<file path="src/rtl/hazard_pkg.sv">
// Shared types and constants for the hazard/forwarding unit.
// Optional performance counters in the top level are enabled by defining HAZARD_PERF_EN.
package hazard_pkg;

  localparam int HZ_REG_AW       = 5;
  localparam int HZ_TW           = 2;
  localparam int HZ_NUM_RD_PORTS = 2;

  // A forward select of FWD_RF means "take the register-file / ID-read value"
  localparam int FWD_RF = 0;

  typedef logic [HZ_REG_AW-1:0] reg_addr_t;
  typedef logic [HZ_TW-1:0]     tnew_t;

  typedef struct packed {
    reg_addr_t                         a3;
    tnew_t                             tnew;
    reg_addr_t [HZ_NUM_RD_PORTS-1:0]   rs;
  } stage_entry_t;

endpackage

</file>
<file path="src/rtl/hazard_stage_pipe.sv">
// Shift register of in-flight writers {a3, tnew} for stages 1..NUM_STAGES after ID.
// Stage 1 also keeps the source addresses of the instruction now in EX.
module hazard_stage_pipe
  import hazard_pkg::*;
#(
  parameter int NUM_STAGES   = 3,
  parameter int NUM_RD_PORTS = HZ_NUM_RD_PORTS,
  parameter int REG_AW       = HZ_REG_AW,
  parameter int TW           = HZ_TW
) (
  input  logic                                  clk,
  input  logic                                  reset,
  input  logic                                  i_bubble,
  input  logic [REG_AW-1:0]                     i_a3,
  input  logic [TW-1:0]                         i_tnew,
  input  logic [NUM_RD_PORTS-1:0][REG_AW-1:0]   i_rs,
  output logic [NUM_STAGES:1][REG_AW-1:0]       o_a3,
  output logic [NUM_STAGES:1][TW-1:0]           o_tnew,
  output logic [NUM_RD_PORTS-1:0][REG_AW-1:0]   o_rs1
);

  logic [NUM_STAGES:1][REG_AW-1:0]     r_a3;
  logic [NUM_STAGES:1][TW-1:0]         r_tnew;
  logic [NUM_RD_PORTS-1:0][REG_AW-1:0] r_rs1;

  function automatic logic [TW-1:0] sat_dec(input logic [TW-1:0] t);
    return (t == '0) ? t : t - TW'(1);
  endfunction

  always_ff @(posedge clk) begin
    if (reset) begin
      r_a3   <= '0;
      r_tnew <= '0;
      r_rs1  <= '0;
    end else begin
      if (i_bubble) begin
        r_a3[1]   <= '0;
        r_tnew[1] <= '0;
        r_rs1     <= '0;
      end else begin
        r_a3[1]   <= i_a3;
        r_tnew[1] <= i_tnew;
        r_rs1     <= i_rs;
      end
      // Older stages age by one cycle; a result that already exists stays at 0
      for (int s = 2; s <= NUM_STAGES; s++) begin
        r_a3[s]   <= r_a3[s-1];
        r_tnew[s] <= sat_dec(r_tnew[s-1]);
      end
    end
  end

  assign o_a3   = r_a3;
  assign o_tnew = r_tnew;
  assign o_rs1  = r_rs1;

endmodule

</file>
<file path="src/rtl/hazard_fwd_unit.sv">
// Hazard/forwarding unit: youngest-match forwarding for ID and EX, Tuse/Tnew and MDU stalls.
// Define HAZARD_PERF_EN to build the stall performance counters; otherwise they read 0.
module hazard_fwd_unit
  import hazard_pkg::*;
#(
  parameter int NUM_STAGES   = 3,
  parameter int NUM_RD_PORTS = HZ_NUM_RD_PORTS,
  parameter int REG_AW       = HZ_REG_AW,
  parameter int TW           = HZ_TW,
  parameter int MDU_LAT      = 5
) (
  input  logic                                              clk,
  input  logic                                              reset,
  input  logic                                              flush,
  input  logic [NUM_RD_PORTS-1:0][REG_AW-1:0]               id_rs,
  input  logic [NUM_RD_PORTS-1:0][TW-1:0]                   id_tuse,
  input  logic [REG_AW-1:0]                                 id_a3,
  input  logic [TW-1:0]                                     id_tnew,
  input  logic                                              id_md_start,
  input  logic                                              id_md_use,
  output logic                                              stall,
  output logic [NUM_RD_PORTS-1:0][$clog2(NUM_STAGES+1)-1:0] id_fwd_sel,
  output logic [NUM_RD_PORTS-1:0][$clog2(NUM_STAGES+1)-1:0] ex_fwd_sel,
  output logic [31:0]                                       perf_stall_cnt,
  output logic [31:0]                                       perf_md_cnt
);

  localparam int SELW = $clog2(NUM_STAGES+1);
  localparam int CW   = $clog2(MDU_LAT+1);

  logic [NUM_STAGES:1][REG_AW-1:0]     w_a3;
  logic [NUM_STAGES:1][TW-1:0]         w_tnew;
  logic [NUM_RD_PORTS-1:0][REG_AW-1:0] w_rs1;

  logic [NUM_RD_PORTS-1:0]             w_id_hit;
  logic [NUM_RD_PORTS-1:0][TW-1:0]     w_id_tnew;
  logic [NUM_RD_PORTS-1:0][SELW-1:0]   w_id_stage;
  logic [NUM_RD_PORTS-1:0]             w_ex_hit;
  logic [NUM_RD_PORTS-1:0][TW-1:0]     w_ex_tnew;
  logic [NUM_RD_PORTS-1:0][SELW-1:0]   w_ex_stage;

  logic          w_stall_data;
  logic          w_stall_md;
  logic          w_md_busy;
  logic          w_bubble;
  logic          w_md_enter;
  logic [CW-1:0] r_md_cnt;

  hazard_stage_pipe #(
    .NUM_STAGES   (NUM_STAGES),
    .NUM_RD_PORTS (NUM_RD_PORTS),
    .REG_AW       (REG_AW),
    .TW           (TW)
  ) u_pipe (
    .clk      (clk),
    .reset    (reset),
    .i_bubble (w_bubble),
    .i_a3     (id_a3),
    .i_tnew   (id_tnew),
    .i_rs     (id_rs),
    .o_a3     (w_a3),
    .o_tnew   (w_tnew),
    .o_rs1    (w_rs1)
  );

  // Scanning oldest to youngest lets the youngest match overwrite older ones
  always_comb begin
    w_id_hit   = '0;
    w_id_tnew  = '0;
    w_id_stage = '0;
    w_ex_hit   = '0;
    w_ex_tnew  = '0;
    w_ex_stage = '0;
    for (int p = 0; p < NUM_RD_PORTS; p++) begin
      for (int s = NUM_STAGES; s >= 1; s--) begin
        if (id_rs[p] != '0 && id_rs[p] == w_a3[s]) begin
          w_id_hit[p]   = 1'b1;
          w_id_tnew[p]  = w_tnew[s];
          w_id_stage[p] = SELW'(s);
        end
      end
      for (int s = NUM_STAGES; s >= 2; s--) begin
        if (w_rs1[p] != '0 && w_rs1[p] == w_a3[s]) begin
          w_ex_hit[p]   = 1'b1;
          w_ex_tnew[p]  = w_tnew[s];
          w_ex_stage[p] = SELW'(s);
        end
      end
    end
  end

  always_comb begin
    w_stall_data = 1'b0;
    for (int p = 0; p < NUM_RD_PORTS; p++) begin
      id_fwd_sel[p] = SELW'(FWD_RF);
      ex_fwd_sel[p] = SELW'(FWD_RF);
      if (w_id_hit[p] && (w_id_tnew[p] > id_tuse[p])) begin
        w_stall_data = 1'b1;
      end
      if (w_id_hit[p] && (w_id_tnew[p] == '0)) begin
        id_fwd_sel[p] = w_id_stage[p];
      end
      if (w_ex_hit[p] && (w_ex_tnew[p] == '0)) begin
        ex_fwd_sel[p] = w_ex_stage[p];
      end
    end
  end

  assign w_md_busy  = (r_md_cnt != '0);
  assign w_stall_md = id_md_use & w_md_busy;
  assign stall      = (w_stall_data | w_stall_md) & ~flush;
  assign w_bubble   = stall | flush;
  assign w_md_enter = id_md_start & ~w_bubble;

  always_ff @(posedge clk) begin
    if (reset) begin
      r_md_cnt <= '0;
    end else if (w_md_enter) begin
      r_md_cnt <= CW'(MDU_LAT);
    end else if (w_md_busy) begin
      r_md_cnt <= r_md_cnt - CW'(1);
    end
  end

`ifdef HAZARD_PERF_EN
  logic [31:0] r_perf_stall_cnt;
  logic [31:0] r_perf_md_cnt;

  // A flushed cycle is not a stall cycle, even if the MDU is still busy
  always_ff @(posedge clk) begin
    if (reset) begin
      r_perf_stall_cnt <= '0;
      r_perf_md_cnt    <= '0;
    end else begin
      if (stall) begin
        r_perf_stall_cnt <= r_perf_stall_cnt + 32'd1;
      end
      if (w_stall_md && !flush) begin
        r_perf_md_cnt <= r_perf_md_cnt + 32'd1;
      end
    end
  end

  assign perf_stall_cnt = r_perf_stall_cnt;
  assign perf_md_cnt    = r_perf_md_cnt;
`else
  assign perf_stall_cnt = 32'd0;
  assign perf_md_cnt    = 32'd0;
`endif

endmodule
</file>
<file path="config.mk">
export PLATFORM = ihp-sg13g2
export DESIGN_NAME = hazard_fwd_unit
export DESIGN_NICKNAME = d
export VERILOG_FILES = /design/src/rtl/hazard_pkg.sv /design/src/rtl/hazard_stage_pipe.sv /design/src/rtl/hazard_fwd_unit.sv
export SDC_FILE = /design/constraint.sdc
export NUM_CORES = 1
export LEC_CHECK = 0
export BUFFER_PORTS_ARGS = -buffer_cell sg13g2_buf_2
export CAP_MARGIN = 20
export CORE_MARGIN = 20
export CORE_UTILIZATION = 56
export DETAILED_ROUTE_END_ITERATION = 10
export HOLD_SLACK_MARGIN = 0.06
export PLACE_DENSITY_LB_ADDON = 0.15
export SETUP_SLACK_MARGIN = 0.05
export SYNTH_ARGS = -nofsm -noshare
export SYNTH_HDL_FRONTEND = slang
export SYNTH_SLANG_ARGS = --single-unit
</file>
<file path="constraint.sdc">
create_clock -name clk -period 2.6 [get_ports clk]
set_input_delay 0.39 -clock clk [delete_from_list [all_inputs] [get_ports clk]]
set_output_delay 0.39 -clock clk [all_outputs]
set_load 0.01 [all_outputs]
</file>
<file path="ihp-sg13g2_excerpts/config.mk">
# From ihp-sg13g2/config.mk (excerpt)
# A value set with ?= is a default, which the design's own settings replace.
export DONT_USE_CELLS += \
sg13g2_lgcp_1 \
sg13g2_sighold \
sg13g2_slgcp_1 \
sg13g2_dfrbp_2
export CORE_MARGIN ?= 17.5
export PLACE_DENSITY ?= 0.65
export MIN_ROUTING_LAYER    ?= Metal2
export MAX_ROUTING_LAYER    ?= Metal5
</file>
<file path="ihp-sg13g2_excerpts/tech.lef">
# From ihp-sg13g2/lef/sg13g2_tech.lef (excerpt)
LAYER Metal1
  TYPE ROUTING ;
  DIRECTION HORIZONTAL ;
  PITCH 0.42 ;
  WIDTH 0.16 ;
END Metal1
LAYER Metal2
  TYPE ROUTING ;
  DIRECTION VERTICAL ;
  PITCH 0.48 ;
  WIDTH 0.20 ;
END Metal2
LAYER Metal3
  TYPE ROUTING ;
  DIRECTION HORIZONTAL ;
  PITCH 0.42 ;
  WIDTH 0.20 ;
END Metal3
LAYER Metal4
  TYPE ROUTING ;
  DIRECTION VERTICAL ;
  PITCH 0.48 ;
  WIDTH 0.20 ;
END Metal4
LAYER Metal5
  TYPE ROUTING ;
  DIRECTION HORIZONTAL ;
  PITCH 0.42 ;
  WIDTH 0.20 ;
END Metal5
# From ihp-sg13g2/lef/sg13g2_stdcell.lef (excerpt)
SITE CoreSite
  CLASS CORE ;
  SIZE 0.48 BY 3.78 ;
END CoreSite
</file>
<file path="ihp-sg13g2_excerpts/setRC.tcl">
# From ihp-sg13g2/setRC.tcl (excerpt)
# kohm/um and pF/um, for estimates until the routed wires are extracted.
set_layer_rc -layer Metal2 -resistance 2.53519E-03 -capacitance 1.69121E-04
set_layer_rc -layer Metal3 -resistance 1.54329E-03 -capacitance 1.82832E-04
set_layer_rc -layer Metal4 -resistance 6.31424E-04 -capacitance 1.66454E-04
set_layer_rc -layer Metal5 -resistance 6.84051E-04 -capacitance 8.57431E-05
set_wire_rc -signal -resistance 2.07259E-03 -capacitance 1.73072E-04
set_wire_rc -clock -resistance 2.48603E-03 -capacitance 1.44812E-04
</file>
<file path="ihp-sg13g2_excerpts/cells.lib">
/* Parts of the Liberty data used for synthesis and timing (excerpt, values as in the source).
   Cells: for some kinds of gate, the type with the most total area after synthesis (run 1). It also
   covers part of the worst setup path after synthesis (run 1). Delay tables are given for some arcs
   of that path. Everything else is left out. */
/* ihp-sg13g2/lib/sg13g2_stdcell_typ_1p20V_25C.lib */
library (sg13g2_stdcell_typ_1p20V_25C) {
  delay_model : table_lookup;
  capacitive_load_unit (1,pf);
  leakage_power_unit : "1pW";
  time_unit : "1ns";
  voltage_unit : "1V";
  input_threshold_pct_fall : 50;
  input_threshold_pct_rise : 50;
  nom_temperature : 25;
  nom_voltage : 1.2;
  output_threshold_pct_fall : 50;
  output_threshold_pct_rise : 50;
  slew_lower_threshold_pct_fall : 20;
  slew_lower_threshold_pct_rise : 20;
  slew_upper_threshold_pct_fall : 80;
  slew_upper_threshold_pct_rise : 80;
  operating_conditions (sg13g2_stdcell_typ_1p20V_25C) {
    process : 1;
    temperature : 25;
    voltage : 1.2;
  }
  lu_table_template (TIMING_DELAY_7x7ds1) {
    variable_1 : input_net_transition;
    variable_2 : total_output_net_capacitance;
  }
  cell (sg13g2_a21oi_1) {
    area : 9.072;
    pin (Y) {
      direction : "output";
      function : "!((A1*A2)+B1)";
      timing () {
        related_pin : "A2";
        timing_sense : negative_unate;
        timing_type : combinational;
        cell_fall (TIMING_DELAY_7x7ds1) {
          index_1 ("0.0186, 0.0966, 0.174, 0.3294, 0.6408, 1.263, 2.5074");
          index_2 ("0.001, 0.0234, 0.039, 0.0648, 0.108, 0.18, 0.3");
          values ( \
            "0.0437264, 0.138243, 0.202253, 0.307777, 0.484323, 0.777835, 1.26719", \
            "0.0725252, 0.175583, 0.240124, 0.345771, 0.522307, 0.816419, 1.30523", \
            "0.0914559, 0.207923, 0.275062, 0.381905, 0.558629, 0.85247, 1.34211", \
            "0.117786, 0.261257, 0.336195, 0.449849, 0.629933, 0.924408, 1.41415", \
            "0.153592, 0.344823, 0.436272, 0.566693, 0.762833, 1.06775, 1.55973", \
            "0.200996, 0.46861, 0.587389, 0.752247, 0.983912, 1.32493, 1.84301", \
            "0.265774, 0.637842, 0.805929, 1.027, 1.32473, 1.73945, 2.33171" \
          );
        }
      }
    }
    pin (A1) {
      direction : "input";
      capacitance : 0.00301392;
      rise_capacitance : 0.00298592;
      fall_capacitance : 0.00304192;
    }
    pin (A2) {
      direction : "input";
      capacitance : 0.00304949;
      rise_capacitance : 0.00309582;
      fall_capacitance : 0.00300316;
    }
    pin (B1) {
      direction : "input";
      capacitance : 0.00287829;
      rise_capacitance : 0.0029488;
      fall_capacitance : 0.00280779;
    }
  }
  cell (sg13g2_and4_1) {
    area : 14.5152;
    cell_leakage_power : 151.909;
    pin (X) {
      direction : "output";
      function : "(A*B*C*D)";
    }
    pin (A) {
      direction : "input";
      capacitance : 0.00236977;
      rise_capacitance : 0.0023564;
      fall_capacitance : 0.00238314;
    }
    pin (B) {
      direction : "input";
      capacitance : 0.00249579;
      rise_capacitance : 0.00253026;
      fall_capacitance : 0.00246131;
    }
    pin (C) {
      direction : "input";
      capacitance : 0.00249119;
      rise_capacitance : 0.00253497;
      fall_capacitance : 0.00244741;
    }
    pin (D) {
      direction : "input";
      capacitance : 0.00249915;
      rise_capacitance : 0.00255237;
      fall_capacitance : 0.00244592;
    }
  }
  cell (sg13g2_buf_1) {
    area : 7.2576;
    cell_leakage_power : 110.317;
    pin (X) {
      direction : "output";
      function : "A";
    }
    pin (A) {
      direction : "input";
      capacitance : 0.00226339;
      rise_capacitance : 0.00229273;
      fall_capacitance : 0.00223405;
    }
  }
  cell (sg13g2_dfrbpq_1) {
    area : 48.9888;
    cell_leakage_power : 510.516;
    pin (Q) {
      direction : "output";
      function : "IQ";
    }
    pin (CLK) {
      direction : "input";
      capacitance : 0.00276968;
      rise_capacitance : 0.00296935;
      fall_capacitance : 0.00253673;
    }
    pin (D) {
      direction : "input";
      capacitance : 0.00141962;
      rise_capacitance : 0.00140953;
      fall_capacitance : 0.00142972;
    }
    pin (RESET_B) {
      direction : "input";
      capacitance : 0.00508666;
      rise_capacitance : 0.00509659;
      fall_capacitance : 0.00507838;
    }
    ff (IQ,IQN) {
      clear : "RESET_B'";
      clocked_on : "CLK";
      next_state : "D";
    }
  }
  cell (sg13g2_nand2_2) {
    area : 10.8864;
    pin (Y) {
      direction : "output";
      function : "!(A*B)";
      timing () {
        related_pin : "A";
        timing_sense : negative_unate;
        timing_type : combinational;
        cell_fall (TIMING_DELAY_7x7ds1) {
          index_1 ("0.0186, 0.0966, 0.174, 0.3294, 0.6408, 1.263, 2.5074");
          index_2 ("0.001, 0.0468, 0.078, 0.1296, 0.216, 0.36, 0.6");
          values ( \
            "0.027759, 0.128487, 0.194985, 0.3049, 0.488909, 0.795165, 1.30555", \
            "0.0486642, 0.169885, 0.237191, 0.347275, 0.531201, 0.837848, 1.34838", \
            "0.0604594, 0.205843, 0.277278, 0.388975, 0.572965, 0.879277, 1.39052", \
            "0.0763355, 0.262417, 0.345925, 0.467489, 0.655471, 0.962134, 1.4726", \
            "0.099341, 0.346731, 0.452737, 0.598365, 0.809961, 1.12933, 1.64114", \
            "0.131764, 0.467953, 0.607116, 0.796369, 1.05556, 1.42464, 1.97195", \
            "0.178595, 0.631576, 0.82412, 1.07624, 1.41814, 1.88283, 2.53313" \
          );
        }
      }
    }
    pin (A) {
      direction : "input";
      capacitance : 0.00559162;
      rise_capacitance : 0.00568422;
      fall_capacitance : 0.00549903;
    }
    pin (B) {
      direction : "input";
      capacitance : 0.00571313;
      rise_capacitance : 0.00595231;
      fall_capacitance : 0.00547395;
    }
  }
  cell (sg13g2_nor4_1) {
    area : 10.8864;
    pin (Y) {
      direction : "output";
      function : "!(A+B+C+D)";
      timing () {
        related_pin : "A";
        timing_sense : negative_unate;
        timing_type : combinational;
        cell_fall (TIMING_DELAY_7x7ds1) {
          index_1 ("0.0186, 0.0966, 0.174, 0.3294, 0.6408, 1.263, 2.5074");
          index_2 ("0.001, 0.0234, 0.039, 0.0648, 0.108, 0.18, 0.3");
          values ( \
            "0.0294734, 0.0841917, 0.119816, 0.177803, 0.274208, 0.433464, 0.698707", \
            "0.0639679, 0.132061, 0.169319, 0.227839, 0.323972, 0.483365, 0.748641", \
            "0.0853392, 0.169681, 0.212343, 0.274989, 0.373014, 0.532601, 0.797601", \
            "0.115183, 0.227509, 0.280533, 0.355679, 0.464261, 0.629358, 0.894887", \
            "0.155886, 0.312346, 0.384369, 0.481438, 0.615874, 0.806098, 1.08838", \
            "0.207717, 0.431907, 0.533237, 0.666376, 0.84762, 1.08909, 1.42532", \
            "0.26851, 0.585611, 0.733777, 0.926974, 1.1774, 1.51108, 1.94764" \
          );
        }
      }
    }
    pin (A) {
      direction : "input";
      capacitance : 0.00298675;
      rise_capacitance : 0.0029524;
      fall_capacitance : 0.00302109;
    }
    pin (B) {
      direction : "input";
      capacitance : 0.003003;
      rise_capacitance : 0.00299387;
      fall_capacitance : 0.00301212;
    }
    pin (C) {
      direction : "input";
      capacitance : 0.00297233;
      rise_capacitance : 0.00298617;
      fall_capacitance : 0.00295848;
    }
    pin (D) {
      direction : "input";
      capacitance : 0.00283259;
      rise_capacitance : 0.00292446;
      fall_capacitance : 0.00274073;
    }
  }
  cell (sg13g2_xor2_1) {
    area : 14.5152;
    cell_leakage_power : 184.817;
    pin (X) {
      direction : "output";
      function : "(A^B)";
    }
    pin (A) {
      direction : "input";
      capacitance : 0.00574527;
      rise_capacitance : 0.00581365;
      fall_capacitance : 0.00567688;
    }
    pin (B) {
      direction : "input";
      capacitance : 0.00513561;
      rise_capacitance : 0.00521677;
      fall_capacitance : 0.00505445;
    }
  }
}
</file>
# == Yosys cells after proc, flatten, opt, wreduce, memory -nomap -nowiden ==
# Index checks and enable logic that the tools add are counted.
# totals
reg_bits,34
inputBits,26
out_inout_bits,73
word_cells,102
# op_classes
add_sub_neg,3
magnitude_cmp,2
eq_ne,10
n_mux,40
bitwise_logic,7
reduce_logical,30
# ops
cell,n
2-bit 2-to-1 mux,26
5-bit == test,10
5-bit nonzero test,4
1-bit logical AND,16
2-bit zero test,6
1-bit 2-to-1 mux,12
3-bit 2-to-1 mux,2
2-bit > comparator,2
2-bit OR reduction,2
"2-bit by 1-bit subtractor with 2-bit output, second input constant",2
1-bit AND,3
3-bit nonzero test,1
"3-bit by 1-bit subtractor with 3-bit output, second input constant",1
1-bit inverter,2
1-bit bitwise OR,2
2-bit nonzero test,1

# == Logic depth before layout (Yosys ltp) ==
# Gate-level depths: netlist (run 1).
# logic_depth
word_depth,15
depth_mapped,9

# == Cells and area by module ==
# A second synthesis (run 1) with hierarchy kept.
# unflattened
cells_unflattened,294
area_unflattened_um2,4251.0
# by_module_without_submodules
mod,n_inst,cells_each,area_each_um2,seq_area_each_um2
hazard_fwd_unit,1,224,2380.3,147.0
hazard_stage_pipe,1,70,1870.6,1518.7

# == Least setup slack after synthesis (run 1) ==
# Ideal clock, no wire load.
# synth_timing
kind,in2out
from,input port id_rs[4] (netlist bit)
to,output port stall
t_arrival_ns,1.580
t_required_ns,2.210
slack_ns,0.630
path_stages,8
path_cell_list,xor2_1 > nor3_2 > nand2_2 > a221oi_1 > nor4_1 > nor4_2 > buf_8 > a21oi_1
# synth_between
elab_chain_cells,11
elab_cells_between_ends,19
cone_classes,order compare: 1; eq/ne: 3; mux: 8; bitwise: 2; reduce/logical: 5
# synth_rtl
element,line_no,text
from (decl),hazard_fwd_unit.sv:15,"input logic [NUM_RD_PORTS-1:0][REG_AW-1:0] id_rs,"
5-bit == test or 5-bit nonzero test (tied branches),hazard_fwd_unit.sv:76,if (id_rs[p] != '0 && id_rs[p] == w_a3[s]) begin
1-bit logical AND,hazard_fwd_unit.sv:76,
2-bit 2-to-1 mux (3 in series),hazard_fwd_unit.sv:76,
2-bit > comparator,hazard_fwd_unit.sv:97,if (w_id_hit[p] && (w_id_tnew[p] > id_tuse[p])) begin
1-bit logical AND *,hazard_fwd_unit.sv:97,
1-bit 2-to-1 mux * (2 in series),hazard_fwd_unit.sv:97,
1-bit bitwise OR *,hazard_fwd_unit.sv:111,assign stall = (w_stall_data | w_stall_md) & ~flush;
1-bit AND *,hazard_fwd_unit.sv:111,
to (decl),hazard_fwd_unit.sv:21,"output logic stall,"
# Mark *: on every way between the ends. The rest lies on a longest branch, timed or not.

# == Worst setup path after layout (run 1) ==
# layout_timing
from,register u_pipe.r_a3 (netlist bit u_pipe.o_a3[9])
to,output port stall
# layout_between
elab_chain_cells,10
elab_cells_between_ends,20
cone_classes,order compare: 2; eq/ne: 2; mux: 10; bitwise: 2; reduce/logical: 4
# layout_rtl
element,line_no,text
from (decl),hazard_stage_pipe.sv:22,logic [NUM_STAGES:1][REG_AW-1:0] r_a3;
"from (signal, indexed assignment)",hazard_stage_pipe.sv:47,r_a3[s] <= r_a3[s-1];
5-bit == test,hazard_fwd_unit.sv:76,
1-bit logical AND,hazard_fwd_unit.sv:76,
2-bit 2-to-1 mux (2 in series),hazard_fwd_unit.sv:76,
2-bit > comparator,hazard_fwd_unit.sv:97,
1-bit logical AND,hazard_fwd_unit.sv:97,
1-bit 2-to-1 mux,hazard_fwd_unit.sv:97,
1-bit 2-to-1 mux *,hazard_fwd_unit.sv:97,
1-bit bitwise OR *,hazard_fwd_unit.sv:111,
1-bit AND *,hazard_fwd_unit.sv:111,
# Marked as above.

# == The excerpt's cells in the synthesized netlist (run 1) ==
# synth_cells_by_type
cell,n,area_um2
dfrbpq_1,34,1665.6
xor2_1,39,566.1
buf_1,68,493.5
and4_1,19,275.8
nor4_1,9,98.0
a21oi_1,7,63.5
nand2_2,1,10.9
types not in the excerpt (26),122,1206.5
all cells,299,4379.8

# == Worst setup path after synthesis (run 1), arc by arc ==
# Ideal clock, no wire load.
# synth_launch
kind,in2out
port_arrival_ns,0.3900
# synth_path_arcs
cell,pins,edge_in_out,input_transition_ns,output_load_pF,cell_delay_ns
xor2_1,A to X,fall to fall,0.0000,0.0058,0.0940
nor3_2,A to Y,fall to rise,0.0688,0.0148,0.1483
nand2_2,A to Y,rise to fall,0.1332,0.0090,0.0775
a221oi_1,A1 to Y,fall to rise,0.0581,0.0090,0.1930
nor4_1,A to Y,rise to fall,0.1810,0.0082,0.1142
nor4_2,B to Y,fall to rise,0.0767,0.0315,0.3091
buf_8,A to X,rise to rise,0.3213,0.0263,0.1629
a21oi_1,A2 to Y,rise to fall,0.0404,0.0100,0.0907
# synth_path_end
t_arrival_ns,1.5796
t_required_ns,2.2100
slack_ns,0.6304

==> results of run 1 <==
## cell usage in the layout, fill, tap and decap left out
master | synthesis | final
inv_1 | 8 | 14
o21ai_1 | 5 | 5
nand2_2 | 1 | 1
or4_1 | 1 | 1
buf_1 | 68 | 9
tielo | 1 | 64
and2_1 | 9 | 9
nand4_1 | 4 | 4
nand3_1 | 4 | 4
xnor2_1 | 11 | 11
nand2b_1 | 2 | 2
nand3b_1 | 1 | 1
buf_2 | 1 | 34
a21o_1 | 1 | 1
tiehi | 1 | 34
and3_1 | 1 | 1
or3_1 | 3 | 3
a22oi_1 | 3 | 3
nor4_1 | 9 | 9
xor2_1 | 39 | 39
nor2b_1 | 16 | 16
and4_1 | 19 | 19
a221oi_1 | 3 | 3
buf_4 | 0 | 9
nor2_1 | 14 | 14
mux2_1 | 2 | 2
nor4_2 | 1 | 1
nand2_1 | 6 | 6
nor3_2 | 1 | 1
a21oi_1 | 7 | 7
or2_1 | 1 | 1
dfrbpq_1 | 34 | 34
nor3_1 | 21 | 21
## per-stage QoR
| stage | hold slack [ps] | util | instances | setup slack [ps] |
|---|---|---|---|---|
| final | 256 | 0.696 | 383 | 365 |
| after global routing | 282 | 0.696 | 383 | 236 |
| after CTS | 258 | 0.696 | 383 | 362 |
| after detailed placement | 245 | 0.674 | 368 | 391 |
| after global placement | 244 | 0.674 | 368 | 402 |
| after floorplan | 237 | - | 395 | 630 |
## flip-flops by register name, indices dropped and copies added (netlist names)
name,cells
u_pipe.o_rs1,10
r_md_cnt,3
u_pipe.o_a3,15
u_pipe.o_tnew,6
## kinds of logic after synthesis
| family | share of synthesized area |
|---|---|
| and+or+nand+nor | 0.267 |
| buffers and inverters | 0.130 |
| DFF | 0.380 |
| AOI/OAI and AO/OA | 0.0451 |
| other | 0.00331 |
| muxes | 0.00829 |
| xor gates and xnor gates | 0.166 |
## worst max-delay path, cell delays in order, from the launching register on
cell and delay (ps):
dfrbpq_1 280, xor2_1 120, nor3_2 200, nand2_2 100
a221oi_1 260, nor4_1 140, nor4_2 280, a21oi_1 130
buf_2 110
## worst max path at each step
stage,start,to,depth (start not counted),slack (ps)
after detailed placement,id_rs[1],stall,9,390
final,u_pipe.o_a3[9]$_SDFF_PP0_,stall,8,370
after global routing,u_pipe.o_a3[6]$_SDFF_PP0_,stall,8,240
after floorplan,id_rs[4],stall,8,630
after global placement,id_rs[4],stall,9,400
after CTS,u_pipe.o_a3[9]$_SDFF_PP0_,stall,8,360
## layout make-up
type	instances	area share
inverters	8	0.00856
multi-input cells	185	0.419
clock buffers	9	0.0257
clock inverters	6	0.00642
flip-flops and latches	34	0.327
repair buffers	43	0.0735
tie cells	98	0.140
## routing by layer
| metal | part of all wire | vias up | GRT usage |
|---|---|---|---|
| Metal5 | 0 | - | 0 |
| Metal4 | 0.032 | 0 | 0 |
| Metal3 | 0.42 | 64 | 0.120 |
| Metal2 | 0.55 | 825 | 0.200 |
| Metal1 | - | 1051 | - |
## power by group through the flow
| stage | sequential (W) | combinational [W] | clock (W) |
|---|---|---|---|
| 6_report | 0.000744 | 0.000174 | 0.000264 |
| 5_1_grt | 0.000745 | 0.000192 | 0.000294 |
| 4_1_cts | 0.000744 | 0.000167 | 0.000273 |
| 3_5_place_dp | 0.000752 | 0.000167 | 0 |
| 3_3_place_gp | 0.000752 | 0.000163 | 0 |
| 2_1_floorplan | 0.000748 | 0.000137 | 0 |
==> run metrics, run 1 <==
status finished, final reports clean; clock latency on the worst-skew pair 230 ps; Metal2 WL 5.12 mm; distinct cell type count after synthesis 33; most frequent cell after synthesis buf_1; full die area 0.0165 mm^2; final net count 405; CP required between 2000 and 2500 ps; core box area approximately 0.0073 mm^2; design internal power 0.000937 W; cts bufs inserted 9; sequential area share after synthesis 0.380; Final min period 2230 ps; Detailed Routing Iterations Pass 1 4; I/O Buffers 34; r2r worst-path depth 8; Clk pin slew, worst setup/hold paths 40 ps; Setup crit start kind flop; Switching Fraction 0.208; Clock power frac 0.224; Core Rows 22; pin count of the biggest net entering global routing 9; dominant cells by area after synthesis dfrbpq_1, xor2_1, buf_1; fmax 448 MHz; DRT iter0 DRCs 141; number of hold buffers added after CTS 0; Initial Utilization 0.600; post-route ant nets 0; worst slew margin relative to its limit 0.881; wire length per cell between 20 and 25 um; Die X 128 um; antenna cells 0; kind of critical path reg -> out; PostCTS Resize Cnt 0; H-tree depth 3; DRC errors left 0; Psw 0.000246 W; RSZ-0062 raised after global routing false; period utilization 0.859; GRT Overall Usage 0.0776; Final GP Congestion 0.561; peak supply drop 0.00254 V; initial antenna violation count 0; cell area after layout 0.00509 mm^2; Logic pwr share 0.147; total power about 0.0012 W; hold crit path type reg -> reg; Routed WL 9.35 mm; CP endpoint kind output port; vias in the first global route ~2000; area occupied by multi-input gates 0.00213 mm^2; DP HPWL 7.85 mm; Synth Cell Area between 0.004 and 0.005 mm^2; first-pass GRT wire length 13.5 mm; arrival time of the worst setup path 1840 ps; DP Area 0.00492 mm^2; leading area contributor after synthesis dfrbpq_1; Synth top cells by count buf_1, xor2_1, dfrbpq_1, nor3_1, and4_1; Hold Path End u_pipe.o_tnew[2]$_SDFF_PP0_; share of layout cells above drive strength 1 0.120; Setup-failing EPs final 0; Metal4 wire length 297 um; Gate Count Post-Synth between 200 and 300; Yosys reg bits 34; # fillers 396; Synth warnings 1; Hold Crit Start u_pipe.o_tnew[0]$_SDFF_PP0_; leak pwr between 150 and 200 nW; sequential cell fraction of total power 0.629; Crit Path Max Fanout 6; flip-flop and latch area 0.00167 mm^2; via count 1940; P&R area growth vs syn 16.2%; ys flop type dfrbpq_1; final count of hold timing violations 0; slew of the pin with the lowest slew margin ~300 ps; Post-CTS Setup Inserts 0; reg-to-reg slack, setup 660 ps; max-fanout violation count 0; Final Max Tran Viols 0; tap cell count 0; Syn Area/Cell 14.6 um^2; top cell type's share of synthesized area 0.380; root buf cell buf_4; clk_skew 4.69 ps; RR Startpoint u_pipe.o_a3[9]$_SDFF_PP0_; Max Cap Viol 0; TritonCTS sink count 34; Die Ht approximately 130 um; number of I/O pins 99; grt ovf 0; Metal3 routed WL 3.93 mm; RR Endpoint u_pipe.o_tnew[0]$_SDFF_PP0_; DR vias/cell 5.07; Clock Tree Buf Depth 2; Hold Crit Depth 1; CTS tree built; Sum Neg Setup Slack 0 ps; PwrDens 232 mW/mm^2
No activity file was read; power rests on OpenSTA's default activity.
==> inputs of run 2 (changes only) <==
--- a/config.mk
+++ b/config.mk
@@ -8,7 +8,7 @@
 export BUFFER_PORTS_ARGS = -buffer_cell sg13g2_buf_2
 export CAP_MARGIN = 20
 export CORE_MARGIN = 20
-export CORE_UTILIZATION = 56
+export CORE_UTILIZATION = 45
 export DETAILED_ROUTE_END_ITERATION = 10
 export HOLD_SLACK_MARGIN = 0.06
 export PLACE_DENSITY_LB_ADDON = 0.15
==> run 2 against run 1 <==
Non-clock buffer count down 1. Combinational power about the same. Die area up 17%. Register-to-register slack better by 70 ps. Sequential share of layout area about the same. Worst hold slack better by 15 ps.
==> run metrics, run 2 (synthesis results as in run 1) <==
Routed WL 9.51 mm; wire length per cell between 20 and 25 um; share of layout cells above drive strength 1 0.120; via count 1919; Bufs and invs on worst path 1; Critical path origin u_pipe.o_a3[9]$_SDFF_PP0_; Metal3 routed WL 3.81 mm; fmax 457 MHz; Initial Utilization 0.471; Final min period 2190 ps; core box area 0.00930 mm^2; PostCTS Resize Cnt 0; initial antenna violation count 0; crit-path cells xor2_1 > nor3_2 > nand2_2 > a221oi_1 > nor4_1 > nor4_2 > a21oi_1 > buf_2; max reg flops 15; root buf cell buf_4; PwrDens 232 mW/mm^2; Post-Place Worst Slack 473 ps; number of I/O pins around 100; Final GP Congestion ~0.55; Setup crit end stall; final net count 404; DR vias/cell roughly 5; CTS tree built; RSZ-0062 raised after global routing false; Setup crit start kind flop; area occupied by multi-input gates 0.00213 mm^2; RR Startpoint u_pipe.o_a3[9]$_SDFF_PP0_; grt ovf 0; antenna cells 0; peak supply drop ~0.0035 V; first-pass GRT wire length 14.3 mm; # fillers approximately 540; arrival time of the worst setup path 1800 ps; max incr delay on CP ~300 ps; most frequent cells in the layout tielo, xor2_1, buf_2, dfrbpq_1, tiehi; DRT iter0 DRCs 91; period utilization 0.841; full die area 0.0192 mm^2; TritonCTS sink count 34; number of hold buffers added after CTS 0; Core Rows 25; Top delay family on crit path simple AND/OR/NAND/NOR gates; CP endpoint kind output port; clock latency on the worst-skew pair 230 ps; vias in the first global route 1986; CP required 2210 ps; CP max-delay cell dfrbpq_1; I/O Buffers 34; final count of hold timing violations 0; pin count of the biggest net entering global routing 9; H-tree depth 3; DRC errors left 0; slew of the pin with the lowest slew margin 353 ps; Final WS setup 413 ps; leak pwr 279 nW; Detailed Routing Iterations Pass 1 4; r2r worst-path depth 8; worst slew margin relative to its limit 0.859; Clk pin slew, worst setup/hold paths around 40 ps; Crit Path Max Fanout 7; clk_skew 4.90 ps; reg-to-reg slack, setup 730 ps; P&R area growth vs syn 16.0%; Die X between 100 and 150 um; commonest non-fill, non-tap cell in the layout tielo; RR Endpoint u_pipe.o_rs1[9]$_SDFF_PP0_; Max Cap Viol 0; post-route ant nets 0; Metal2 WL 5.42 mm; GRT Overall Usage 0.0690; kind of critical path reg -> out; DP HPWL around 7.9 mm; Sum Neg Setup Slack 0 ps; Clock Tree Buf Depth 2; max-fanout violation count 0; status finished, final reports clean; Metal4 wire length ~290 um; Post-CTS Setup Inserts 0; Final Max Tran Viols 0; fin util 0.546; Levels on crit path 8; Setup-failing EPs final 0; flip-flop and latch area 0.00167 mm^2; hold crit path type reg -> reg; cts bufs inserted 9; tap cell count 0; Die Ht 139 um
[run 2: report_power, final]
part,internal (W),switching (W),total [W]
Combinational,0.0000728,0.0000994,0.000172
Clock,0.000134,0.000131,0.000264
Sequential,0.000730,0.0000140,0.000744
Total,0.000936,0.000244,0.00118
[run 2: worst min-delay path by stage]
stage / start / to / slack, ps / cells past startpoint
after detailed placement: u_pipe.o_tnew[0]$_SDFF_PP0_ / u_pipe.o_tnew[2]$_SDFF_PP0_ / 260 / 1
after global placement: u_pipe.o_tnew[2]$_SDFF_PP0_ / u_pipe.o_tnew[4]$_SDFF_PP0_ / 260 / 1
after CTS: u_pipe.o_tnew[0]$_SDFF_PP0_ / u_pipe.o_tnew[2]$_SDFF_PP0_ / 270 / 1
final: u_pipe.o_tnew[0]$_SDFF_PP0_ / u_pipe.o_tnew[2]$_SDFF_PP0_ / 270 / 1
after floorplan: u_pipe.o_tnew[0]$_SDFF_PP0_ / u_pipe.o_tnew[2]$_SDFF_PP0_ / 240 / 1
after global routing: u_pipe.o_tnew[0]$_SDFF_PP0_ / u_pipe.o_tnew[2]$_SDFF_PP0_ / 280 / 1
[run 2: final cells by class]
class / instances / share of cell area
clock inverters: 6 / 0.00643
clock buffers: 9 / 0.0257
inverters: 8 / 0.00857
repair buffers: 42 / 0.0721
tie cells: 98 / 0.140
flip-flops and latches: 34 / 0.328
multi-input cells: 185 / 0.419
[run 2: layer usage]
metal,global-route usage,part of all wire
Metal5,0,0
Metal3,0.101,0.40
Metal2,0.184,0.57
Metal4,0.00217,0.031
[run 2: worst reg2reg max path, stage delays in order, from the launching register on]
cell and delay (ps):
dfrbpq_1 300, xor2_1 130, nor3_2 180, nand2_2 90, a221oi_1 220, nor4_1 130
nor4_2 290, buf_1 220, and4_1 190
[run 2: stage by stage]
stage / hold WS, ps / area, um^2 / total power (W) / cells
after floorplan: 237 / 5080 / 0.000885 / 395
after global placement: 258 / 4920 / 0.000917 / 367
after detailed placement: 258 / 4920 / 0.000918 / 367
after CTS: 271 / 5080 / 0.00118 / 382
after global routing: 283 / 5080 / 0.00123 / 382
final: 271 / 5080 / 0.00118 / 382
